File: config.mk
export PLATFORM = ihp-sg13g2
export DESIGN_NAME = seq_mult4_flat
export DESIGN_NICKNAME = d
export VERILOG_FILES = /design/src/rtl/seq_mult4_pkg.sv /design/src/rtl/seq_mult4_if.sv /design/src/rtl/seq_mult4_fulladder4b.sv /design/src/rtl/seq_mult4.sv /design/src/flat_wrapper.sv
export SDC_FILE = /design/constraint.sdc
export NUM_CORES = 1
export LEC_CHECK = 0
export BUFFER_PORTS_ARGS = -buffer_cell sg13g2_buf_2
export CAP_MARGIN = 20
export CORE_AREA = 20 20 83 86
export CTS_BUF_LIST = sg13g2_buf_16
export CTS_CLUSTER_DIAMETER = 60
export DETAILED_ROUTE_END_ITERATION = 10
export DIE_AREA = 0 0 103 106
export PLACE_DENSITY_LB_ADDON = 0.15
export SLEW_MARGIN = 0
export SYNTH_ARGS = -nofsm -noshare
export SYNTH_HDL_FRONTEND = slang
export SYNTH_SLANG_ARGS = --single-unit
export TNS_END_PERCENT = 30
File: constraint.sdc
create_clock -name clk -period 0.97 [get_ports clk]
set_input_delay 0.1455 -clock clk [delete_from_list [all_inputs] [get_ports clk]]
set_output_delay 0.1455 -clock clk [all_outputs]
set_load 0.01 [all_outputs]
File: src/rtl/seq_mult4_pkg.sv
// Shared widths and FSM encoding for the seq_mult4 sequential multiplier.
package seq_mult4_pkg;

    localparam int unsigned W     = 4;
    localparam int unsigned PW    = 8;
    localparam int unsigned ITERS = 4;
    localparam int unsigned CW    = 2;

    typedef enum logic [1:0] {
        IDLE = 2'd0,
        CALC = 2'd1,
        DONE = 2'd2
    } state_t;

endpackage

File: src/rtl/seq_mult4_if.sv
// Operand/result handshake bundle between an upstream requester and seq_mult4.
interface seq_mult4_if;
    import seq_mult4_pkg::*;

    logic          start;
    logic [W-1:0]  a;
    logic [W-1:0]  b;
    logic          busy;
    logic          done;
    logic [PW-1:0] product;

    modport master (output start, output a, output b,
                    input busy, input done, input product);
    modport slave  (input start, input a, input b,
                    output busy, output done, output product);

endinterface

File: src/rtl/seq_mult4_fulladder4b.sv
// fulladder4b: 4-bit ripple-carry adder reused as the multiplier's accumulator adder.
module fulladder4b (
    input  logic [3:0] a,
    input  logic [3:0] b,
    input  logic       cin,
    output logic [3:0] sum,
    output logic       carry
);

    logic [4:0] c;

    // Ripple the carry bit by bit through four full-adder cells.
    always_comb begin
        c    = '0;
        sum  = '0;
        c[0] = cin;
        for (int i = 0; i < 4; i++) begin
            sum[i]   = a[i] ^ b[i] ^ c[i];
            c[i+1]   = (a[i] & b[i]) | (c[i] & (a[i] ^ b[i]));
        end
        carry = c[4];
    end

endmodule

File: src/rtl/seq_mult4.sv
// seq_mult4: 4x4 unsigned shift-and-add multiplier, one adder pass per cycle.
// Optional feature: define SEQ_MULT4_ZERO_BYPASS_EN to skip CALC when an operand is zero.
module seq_mult4
    import seq_mult4_pkg::*;
(
    input  logic      clk,
    input  logic      rst,
    seq_mult4_if.slave bus
);

    state_t        state_q, state_n;
    logic [W-1:0]  mcand_q, mcand_n;
    logic [PW-1:0] p_q, p_n;
    logic [CW-1:0] cnt_q, cnt_n;
    logic          busy_q, done_q;
    logic [W-1:0]  add_sum;
    logic          add_carry;

    fulladder4b u_add (
        .a     (p_q[PW-1:W]),
        .b     (mcand_q),
        .cin   (1'b0),
        .sum   (add_sum),
        .carry (add_carry)
    );

    // Next-state and datapath update: accept in IDLE, shift/add in CALC, one-cycle DONE.
    always_comb begin
        state_n = state_q;
        mcand_n = mcand_q;
        p_n     = p_q;
        cnt_n   = cnt_q;
        case (state_q)
            IDLE: begin
                if (bus.start) begin
                    mcand_n = bus.a;
                    p_n     = {W'(0), bus.b};
                    cnt_n   = '0;
                    state_n = CALC;
`ifdef SEQ_MULT4_ZERO_BYPASS_EN
                    if ((bus.a == '0) || (bus.b == '0)) begin
                        p_n     = '0;
                        state_n = DONE;
                    end
`endif
                end
            end
            CALC: begin
                if (p_q[0]) begin
                    p_n = {add_carry, add_sum, p_q[W-1:1]};
                end else begin
                    p_n = {1'b0, p_q[PW-1:1]};
                end
                cnt_n = cnt_q + CW'(1);
                if (cnt_q == CW'(ITERS - 1)) begin
                    state_n = DONE;
                end
            end
            DONE: begin
                state_n = IDLE;
            end
            default: begin
                state_n = IDLE;
            end
        endcase
    end

    // State, datapath and registered status flags; reset aborts any operation.
    always_ff @(posedge clk) begin
        if (rst) begin
            state_q <= IDLE;
            mcand_q <= '0;
            p_q     <= '0;
            cnt_q   <= '0;
            busy_q  <= 1'b0;
            done_q  <= 1'b0;
        end else begin
            state_q <= state_n;
            mcand_q <= mcand_n;
            p_q     <= p_n;
            cnt_q   <= cnt_n;
            busy_q  <= (state_n == CALC);
            done_q  <= (state_n == DONE);
        end
    end

    assign bus.busy    = busy_q;
    assign bus.done    = done_q;
    assign bus.product = p_q;

endmodule

File: src/flat_wrapper.sv
// flat-port wrapper written by rule: the top's interface ports become plain ports
module seq_mult4_flat import seq_mult4_pkg::*;
  (clk, rst, bus_start, bus_a, bus_b, bus_busy, bus_done, bus_product);
  seq_mult4_if bus_i ();
  input  logic clk;
  input  logic rst;
  input wire logic [$bits(bus_i.start)-1:0] bus_start;
  input wire logic [$bits(bus_i.a)-1:0] bus_a;
  input wire logic [$bits(bus_i.b)-1:0] bus_b;
  output wire logic [$bits(bus_i.busy)-1:0] bus_busy;
  output wire logic [$bits(bus_i.done)-1:0] bus_done;
  output wire logic [$bits(bus_i.product)-1:0] bus_product;
  assign bus_i.start = bus_start;
  assign bus_i.a = bus_a;
  assign bus_i.b = bus_b;
  assign bus_busy = bus_i.busy;
  assign bus_done = bus_i.done;
  assign bus_product = bus_i.product;
  seq_mult4 u_core (.clk(clk), .rst(rst), .bus(bus_i));
endmodule
==> flow_summary.ini, run 1 <==
[outcome]
status = completed

[critical_path]
reg2reg_from = u_core.bus.product[5]
path_class = reg2reg
r2r_slack_ps = 80
r2r_end = u_core.bus.product[6]
worstSetupEndpointType = flip-flop
critPathMaxFanout = 6
ff2ff_path_depth = 4
cp.arrival_ps = 900
required_ps = 980
worst_setup_path_start_kind = flip-flop

[clocking]
cts_buffers = 5
clk_pin_slew_ps = 20
clk_path_buf_depth = 2
h-tree-depth = 2
cts_tree = built
clk_latency_ps = 130
cts_root_buf = buf_16
cts.sinks = 16
hold_buffers = 0

[global_routing]
grt_pass1_vias = 850
grt_overflow = 0
grt_pass1_wl_um = 5080
grt.total_usage_pct = 4.42
grtUsagemetal3_pct = 7.27
antenna_found_initial = 0
metal2_usage_pct = 10.9
grt_busiest_layer = Metal2
grt.metal4_usage_pct = 0
grt_max_degree = 9

[timing]
timing.fmax_mhz = 1130
worst_slew_pin_slew_ps = 203
hold_viol = 0
finalWorstPathRequiredPeriod_ps = 889
drv_fanout = 0
setup_viol = 0
skew_ps = 1.72
finalMaxSlewViolations = 0
period_share_pct = 91.6
maxSlewHeadroom_pct = 91.9
setup_tns_ps = 0
rsz0062_at_grt = false

[route]
drt-pass1-iter-count = 4
wl_um = 3120
drt_iter0_markers = 27
viasPerCell = 5.44
antenna_left = 0
drc = 0
vias = 821
avgRoutedWirePerCell_um = 20.7

[pwr]
power_per_cell_area_nw_per_um2 = 939
vdd_drop_max_uv = 9400
p_leak_nw = 109

[final_layout]
instances_no_fill = 151
drive_gt1_share_pct = 21.2
final_cell_mix = 21 x buf_2, 16 x tiehi, 15 x dfrbpq_1, 11 x nor2_1, 10 x buf_1
nNetsFinal = 164
final_common_cell = buf_2
antenna_cells = 0
syn2layout_area_growth_pct = 29.8

[placed_design]
place_inst = 145
gp_congestion = 0.491
portBuffers = 20
place_hpwl_um = 2560

[yosys]
yosys.cell_types.count = 32
synth_top_flop_cell = dfrbpq_1
yosysWarningCount = 1
synth_seq_cells = 16
synth_cells = 105
ys_seq_area_share_pct = 45.8
avgSynthCellArea_sq_um = 16.3
syn_area_sq_um = 1710

[hold_path]
worstHoldStart = rst
hold-path-cell-count = 2
min_to = u_core.bus.product[3]
hold_class = in2reg

[flow_run]
drv_cap = 0

[floorplanning]
taps = 0
initial_core_util_pct = 45.3
chipHeight_um = 106
rows = 16
ios = 21
die_area_sq_um = 10900
fp.dieW_um = 103
coreArea_sq_um = 3770
## cell families after synthesis
group | after synthesis | share of synthesized area, %
AO/OA/AOI/OAI | 23 | 13.0
XOR/XNOR | 4 | 3.39
buffers and inverters | 6 | 5.83
multiplexers | 3 | 3.18
other | 1 | 0.424
AND/OR/NAND/NOR | 52 | 28.3
flip-flops | 16 | 45.8
## flip-flops by register name, summed over array words and instances, names as in the netlist
signal	cells
u_core.bus.product	8
u_core.cnt_q	2
u_core.mcand_q	4
u_core.state_q	2
## synthesized netlist by cell type, drive strengths merged (2+ instances only)
cell / n / area share (%)
a21oi: 9 / 4.8
nand4: 5 / 3.2
xnor2: 3 / 2.5
buf: 5 / 5.5
nand3: 5 / 2.7
nand2: 9 / 3.8
nor3: 5 / 2.7
nor2b: 4 / 2.3
a22oi: 3 / 1.9
o21ai: 9 / 4.8
nor2: 12 / 5.3
dfrbpq: 16 / 46
or2: 2 / 1.1
nand2b: 3 / 1.9
and2: 2 / 1.1
mux2: 3 / 3.2
## through the flow
stage / util [%] / cell area, sq um / hold WS [ps] / power [mW] / setup slack, ps
finish: 58.8 / 2220 / 175 / 2.08 / 81.3
global route: 58.8 / 2220 / 184 / 2.15 / 18.8
CTS: 58.5 / 2210 / 174 / 2.10 / 51.5
detailed placement: 52.5 / 1980 / 294 / 1.11 / 50.0
global placement: 52.5 / 1980 / 289 / 1.10 / 66.2
floorplan: - / 1820 / 203 / 1.07 / 56.2
## per-layer routing
metal | part of all wire (%) | wire (um)
Metal2 | 51 | 1610
Metal3 | 48 | 1490
Metal4 | 0.80 | 25
Metal5 | 0 | 0
## layout make-up
type | count | area, sq um
clock buffer | 5 | 227
tie | 16 | 116
sequential | 16 | 786
fill | 218 | 1550
timing repair buffer | 31 | 263
inverter | 1 | 5.44
multi-input combinational | 82 | 824
## report_power, final
part	switching, mW	total (mW)	internal [mW]
clock	0.232	0.981	0.748
combinational	0.0840	0.149	0.0647
sequential	0.0199	0.955	0.936
total	0.336	2.08	1.75
## worst max path at each step
stage / startpoint / to / slack (ps) / cells after the start
CTS: u_core.bus.product[5] / u_core.bus.product[6] / 50 / 4
detailed placement: bus_start / u_core.bus.product[0] / 50 / 5
global placement: u_core.bus.product[5] / u_core.bus.product[6] / 70 / 4
global route: u_core.state_q[0] / u_core.mcand_q[2] / 20 / 4
finish: u_core.bus.product[5] / u_core.bus.product[6] / 80 / 4
floorplan: u_core.state_q[0] / u_core.bus.product[6] / 60 / 6
## critical path: stages, from the launching register on
cell and delay, ps:
dfrbpq_2 210, a22oi_1 100, o21ai_1 200, and4_1 210, nor4_2 40
## timing repair
action | CTS | global route
setup endpoints to repair | 0 | 3
setup buffers | 0 | 1
resized for setup | 0 | 2
Power figures use the tool's default switching activity.
==> run 2: changes to the inputs <==
--- a/config.mk
+++ b/config.mk
@@ -13,6 +13,7 @@
 export DETAILED_ROUTE_END_ITERATION = 10
 export DIE_AREA = 0 0 103 106
 export PLACE_DENSITY_LB_ADDON = 0.15
+export REMOVE_ABC_BUFFERS = 1
 export SLEW_MARGIN = 0
 export SYNTH_ARGS = -nofsm -noshare
 export SYNTH_HDL_FRONTEND = slang
==> flow_summary.ini, run 2 (same netlist as run 1, synthesis figures left out) <==
[outcome]
status = completed

[final_layout]
final_common_cell = buf_2
antenna_cells = 0
nNetsFinal = 162
drive_gt1_share_pct = 22.1
final_core_util_pct = 58.6
largest_register_ffs = 8
final_cell_mix = 21 x buf_2, 16 x tiehi, 15 x dfrbpq_1, 11 x nor2_1
instances_no_fill = 149
syn2layout_area_growth_pct = 29.3

[clocking]
cts_tree = built
h-tree-depth = 2
clk_pin_slew_ps = 20
cts_root_buf = buf_16
cts_buffers = 5
clk_latency_ps = 130
cts.sinks = 16
cts_setup_buffers = 0
clk_path_buf_depth = 2

[timing]
drv_fanout = 0
skew_ps = 1.62
hold_viol = 0
finalWorstPathRequiredPeriod_ps = 915
maxSlewHeadroom_pct = 91.6
timing.fmax_mhz = 1090
setup_tns_ps = 0
period_share_pct = 94.3
setup_viol = 0
rsz0062_at_grt = true
worst_slew_pin_slew_ps = 212
finalMaxSlewViolations = 0

[critical_path]
path_class = reg2reg
cp.arrival_ps = 910
worst_setup_path_start_kind = flip-flop
r2r_slack_ps = 60
required_ps = 960
critPathMaxFanout = 4
worstSetupEndpointType = flip-flop

[pwr]
vdd_drop_max_uv = 9410
power_per_cell_area_nw_per_um2 = 943
fin_total_pwr_mw = 2.08
p_leak_nw = 112

[global_routing]
antenna_found_initial = 0
grt_pass1_vias = 893
grt.total_usage_pct = 4.45
grt_max_degree = 9
grt_pass1_wl_um = 5230
grt_overflow = 0

[floorplanning]
rows = 16
die_area_sq_um = 10900
taps = 0
coreArea_sq_um = 3770
chipHeight_um = 106
fp.dieW_um = 103
ios = 21
initial_core_util_pct = 45.3

[placed_design]
place_inst = 144
place_hpwl_um = 2540
gp_congestion = 0.500
portBuffers = 20

[route]
drt_iter0_markers = 40
vias = 845
drc = 0
viasPerCell = 5.67
wl_um = 3200
avgRoutedWirePerCell_um = 21.5
drt-pass1-iter-count = 4
antenna_left = 0

[hold_path]
hold_class = in2reg

[flow_run]
drv_cap = 0
run 2: changes by cell type in the layout (fill, tap and decap cells not counted):
| cell | change |
|---|---|
| nand2b_2 | +1 |
| buf_1 | -2 |
| nand2b_1 | -1 |
run 2: report_power, final:
| part | switching, mW | total [mW] | internal (mW) |
|---|---|---|---|
| logic | 0.0853 | 0.149 | 0.0638 |
| registers | 0.0201 | 0.956 | 0.936 |
| clock network | 0.232 | 0.980 | 0.748 |
| total | 0.337 | 2.08 | 1.75 |
run 2: per-layer routing:
metal	track usage, %	part of all wire [%]	up-vias	wire [um]
Metal2	10.2	49	382	1580
Metal4	0	0.91	0	29
Metal3	7.93	50	6	1590
Metal5	0	0	-	0
Metal1	-	-	457	-
run 2: metrics by stage:
step | cell area, sq um | hold WS [ps] | setup slack, ps
2_1_floorplan | 1730 | 198 | -4.99
3_3_place_gp | 1970 | 298 | 72.7
3_5_place_dp | 1970 | 302 | 49.5
4_1_cts | 2200 | 179 | 47.5
5_1_grt | 2210 | 184 | -18.4
6_report | 2210 | 187 | 55.4
run 2: repair_timing:
action | in CTS | in global routing
endpoints found under the hold margin | 0 | 0
setup endpoints to repair | 0 | 6
gates resized for setup | 0 | 3
hold buffers | 0 | 0
run 2: area by class of cell:
class | count | area (sq um)
Clock buffer | 5 | 227
Fill cell | 207 | 1560
Inverter | 1 | 5.44
Multi-Input combinational cell | 82 | 829
Sequential cell | 16 | 786
Tie cell | 16 | 116
Timing Repair Buffer | 29 | 249
run 2: final timing paths:
| kind | to | depth (start not counted) | startpoint |
|---|---|---|---|
| worst max register to register | u_core.bus.product[6] | 4 | u_core.mcand_q[1] |
| worst min register to register | u_core.state_q[1] | 2 | u_core.cnt_q[1] |
| worst min-delay path | u_core.mcand_q[2] | 3 | bus_a[2] |
| worst max-delay path | u_core.bus.product[6] | 4 | u_core.mcand_q[1] |
run 2: worst max-delay path, stage by stage (launching register included):
cell,delay [ps]
dfrbpq_1,210
a22oi_1,110
o21ai_1,210
a221oi_1,150
nor4_2,100
==> run 3: changes to the inputs <==
--- a/config.mk
+++ b/config.mk
@@ -5,13 +5,13 @@
 export SDC_FILE = /design/constraint.sdc
 export NUM_CORES = 1
 export LEC_CHECK = 0
-export BUFFER_PORTS_ARGS = -buffer_cell sg13g2_buf_2
 export CAP_MARGIN = 20
 export CORE_AREA = 20 20 83 86
 export CTS_BUF_LIST = sg13g2_buf_16
 export CTS_CLUSTER_DIAMETER = 60
 export DETAILED_ROUTE_END_ITERATION = 10
 export DIE_AREA = 0 0 103 106
+export DONT_BUFFER_PORTS = 1
 export PLACE_DENSITY_LB_ADDON = 0.15
 export REMOVE_ABC_BUFFERS = 1
 export SLEW_MARGIN = 0
==> flow_summary.ini, run 3 (same netlist as run 1, synthesis figures left out) <==
[timing]
worst_slew_pin_slew_ps = 198
skew_ps = 1.04
period_share_pct = 96.1
rsz0062_at_grt = true
setup_viol = 0
finalWorstPathRequiredPeriod_ps = 932
hold_viol = 0
setup_ws_ps = 38.0
maxSlewHeadroom_pct = 92.1
finalMaxSlewViolations = 0
timing.fmax_mhz = 1070
drv_fanout = 0

[global_routing]
grt_pass1_vias = 813
grt_max_degree = 17
grt_pass1_wl_um = 5030
antenna_found_initial = 0
grt_overflow = 0
grt.total_usage_pct = 4.41

[clocking]
cts_root_buf = buf_16
clk_path_buf_depth = 2
cts_setup_buffers = 0
clk_latency_ps = 130
cts.sinks = 16
clk_pin_slew_ps = 20
h-tree-depth = 2
cts_tree = built
cts_buffers = 5

[final_layout]
final_cell_mix = 16 x dfrbpq_1, 16 x tiehi, 10 x nor2_1, 10 x buf_1
syn2layout_area_growth_pct = 20.1
instances_no_fill = 131
antenna_cells = 0
largest_register_ffs = 8
drive_gt1_share_pct = 9.16
nNetsFinal = 144
final_core_util_pct = 54.5
fin_area_sq_um = 2060

[route]
vias = 790
wl_metal2_um = 1640
dr_wl_metal4_um = 24
viasPerCell = 6.03
drc = 0
antenna_left = 0
avgRoutedWirePerCell_um = 24.0
wl_um = 3140
drt-pass1-iter-count = 4
wl_metal3_um = 1470
drt_iter0_markers = 39

[placed_design]
portBuffers = 0
place_hpwl_um = 2410
gp_congestion = 0.501
dp_slack_ps = 54.0
place_area_sq_um = 1810
place_inst = 126

[pwr]
p_switching_mw = 0.330
fin_total_pwr_mw = 2.06
p_leak_nw = 120
power_per_cell_area_nw_per_um2 = 1000
p_clk_share_pct = 47.8
vdd_drop_max_uv = 15000
switching_share_pct = 16.0
combPwrFrac_pct = 5.6
p_seq_share_pct = 46.6
internal-power_mw = 1.73

[critical_path]
path_class = reg2reg
cp.arrival_ps = 940
reg2reg_from = u_core.state_q[0]
required_ps = 980
critPathMaxFanout = 5
worstSetupEndpointType = flip-flop
worst_setup_path_start_kind = flip-flop
crit_path_start = u_core.state_q[0]

[floorplanning]
taps = 0
rows = 16
die_area_sq_um = 10900
chipHeight_um = 106
coreArea_sq_um = 3770
fp.dieW_um = 103
ios = 21
initial_core_util_pct = 45.3

[outcome]
status = completed

[flow_run]
drv_cap = 0

[hold_path]
hold_class = in2reg
worstHoldStart = rst
-- run 3: what timing repair did --
action | in CTS | in global routing
setup endpoints to repair | 0 | 10
resized for setup | 0 | 3
hold buffers | 0 | 0
-- run 3: critical path, cell delays in order (launching register included) --
cell and delay, ps:
dfrbpq_1 220, nor2b_2 200, and3_1 190, nand4_1 120, nand4_1 70
-- run 3: layout make-up --
cell class	instances	area, sq um
flip-flops and latches	16	784
multi-input cells	82	827
clock buffers	5	227
repair buffers	11	96.2
fillers	208	1720
tie cells	16	116
inverters	1	5.44
-- run 3: worst paths after layout --
kind / end / slack (ps) / depth (start not counted)
worst min-delay path: u_core.mcand_q[2] / 70 / 1
worst max register to register: u_core.bus.product[7] / 40 / 4
worst max-delay path: u_core.bus.product[7] / 40 / 4
worst min register to register: u_core.cnt_q[1] / 310 / 2
-- run 3: through the flow --
stage,hold slack [ps],setup TNS (ps)
after global routing,66.0,-27.9
after detailed placement,208,0
after floorplan,198,-4.99
final,65.9,0
after global placement,206,0
after CTS,65.4,0
-- run 3: metal layers --
metal	part of all wire, %	vias to the layer above	GRT usage [%]
Metal4	0.76	0	0
Metal1	-	426	-
Metal5	0	-	0
Metal2	52	352	11.4
Metal3	47	12	6.91
-- run 3: power by group through the flow --
stage / Sequential [mW] / Combinational [mW] / Clock (mW)
after global routing: 0.966 / 0.131 / 1.03
after CTS: 0.963 / 0.108 / 0.999
final: 0.962 / 0.116 / 0.985
after floorplan: 0.965 / 0.0755 / 0
after global placement: 0.967 / 0.106 / 0
after detailed placement: 0.969 / 0.108 / 0
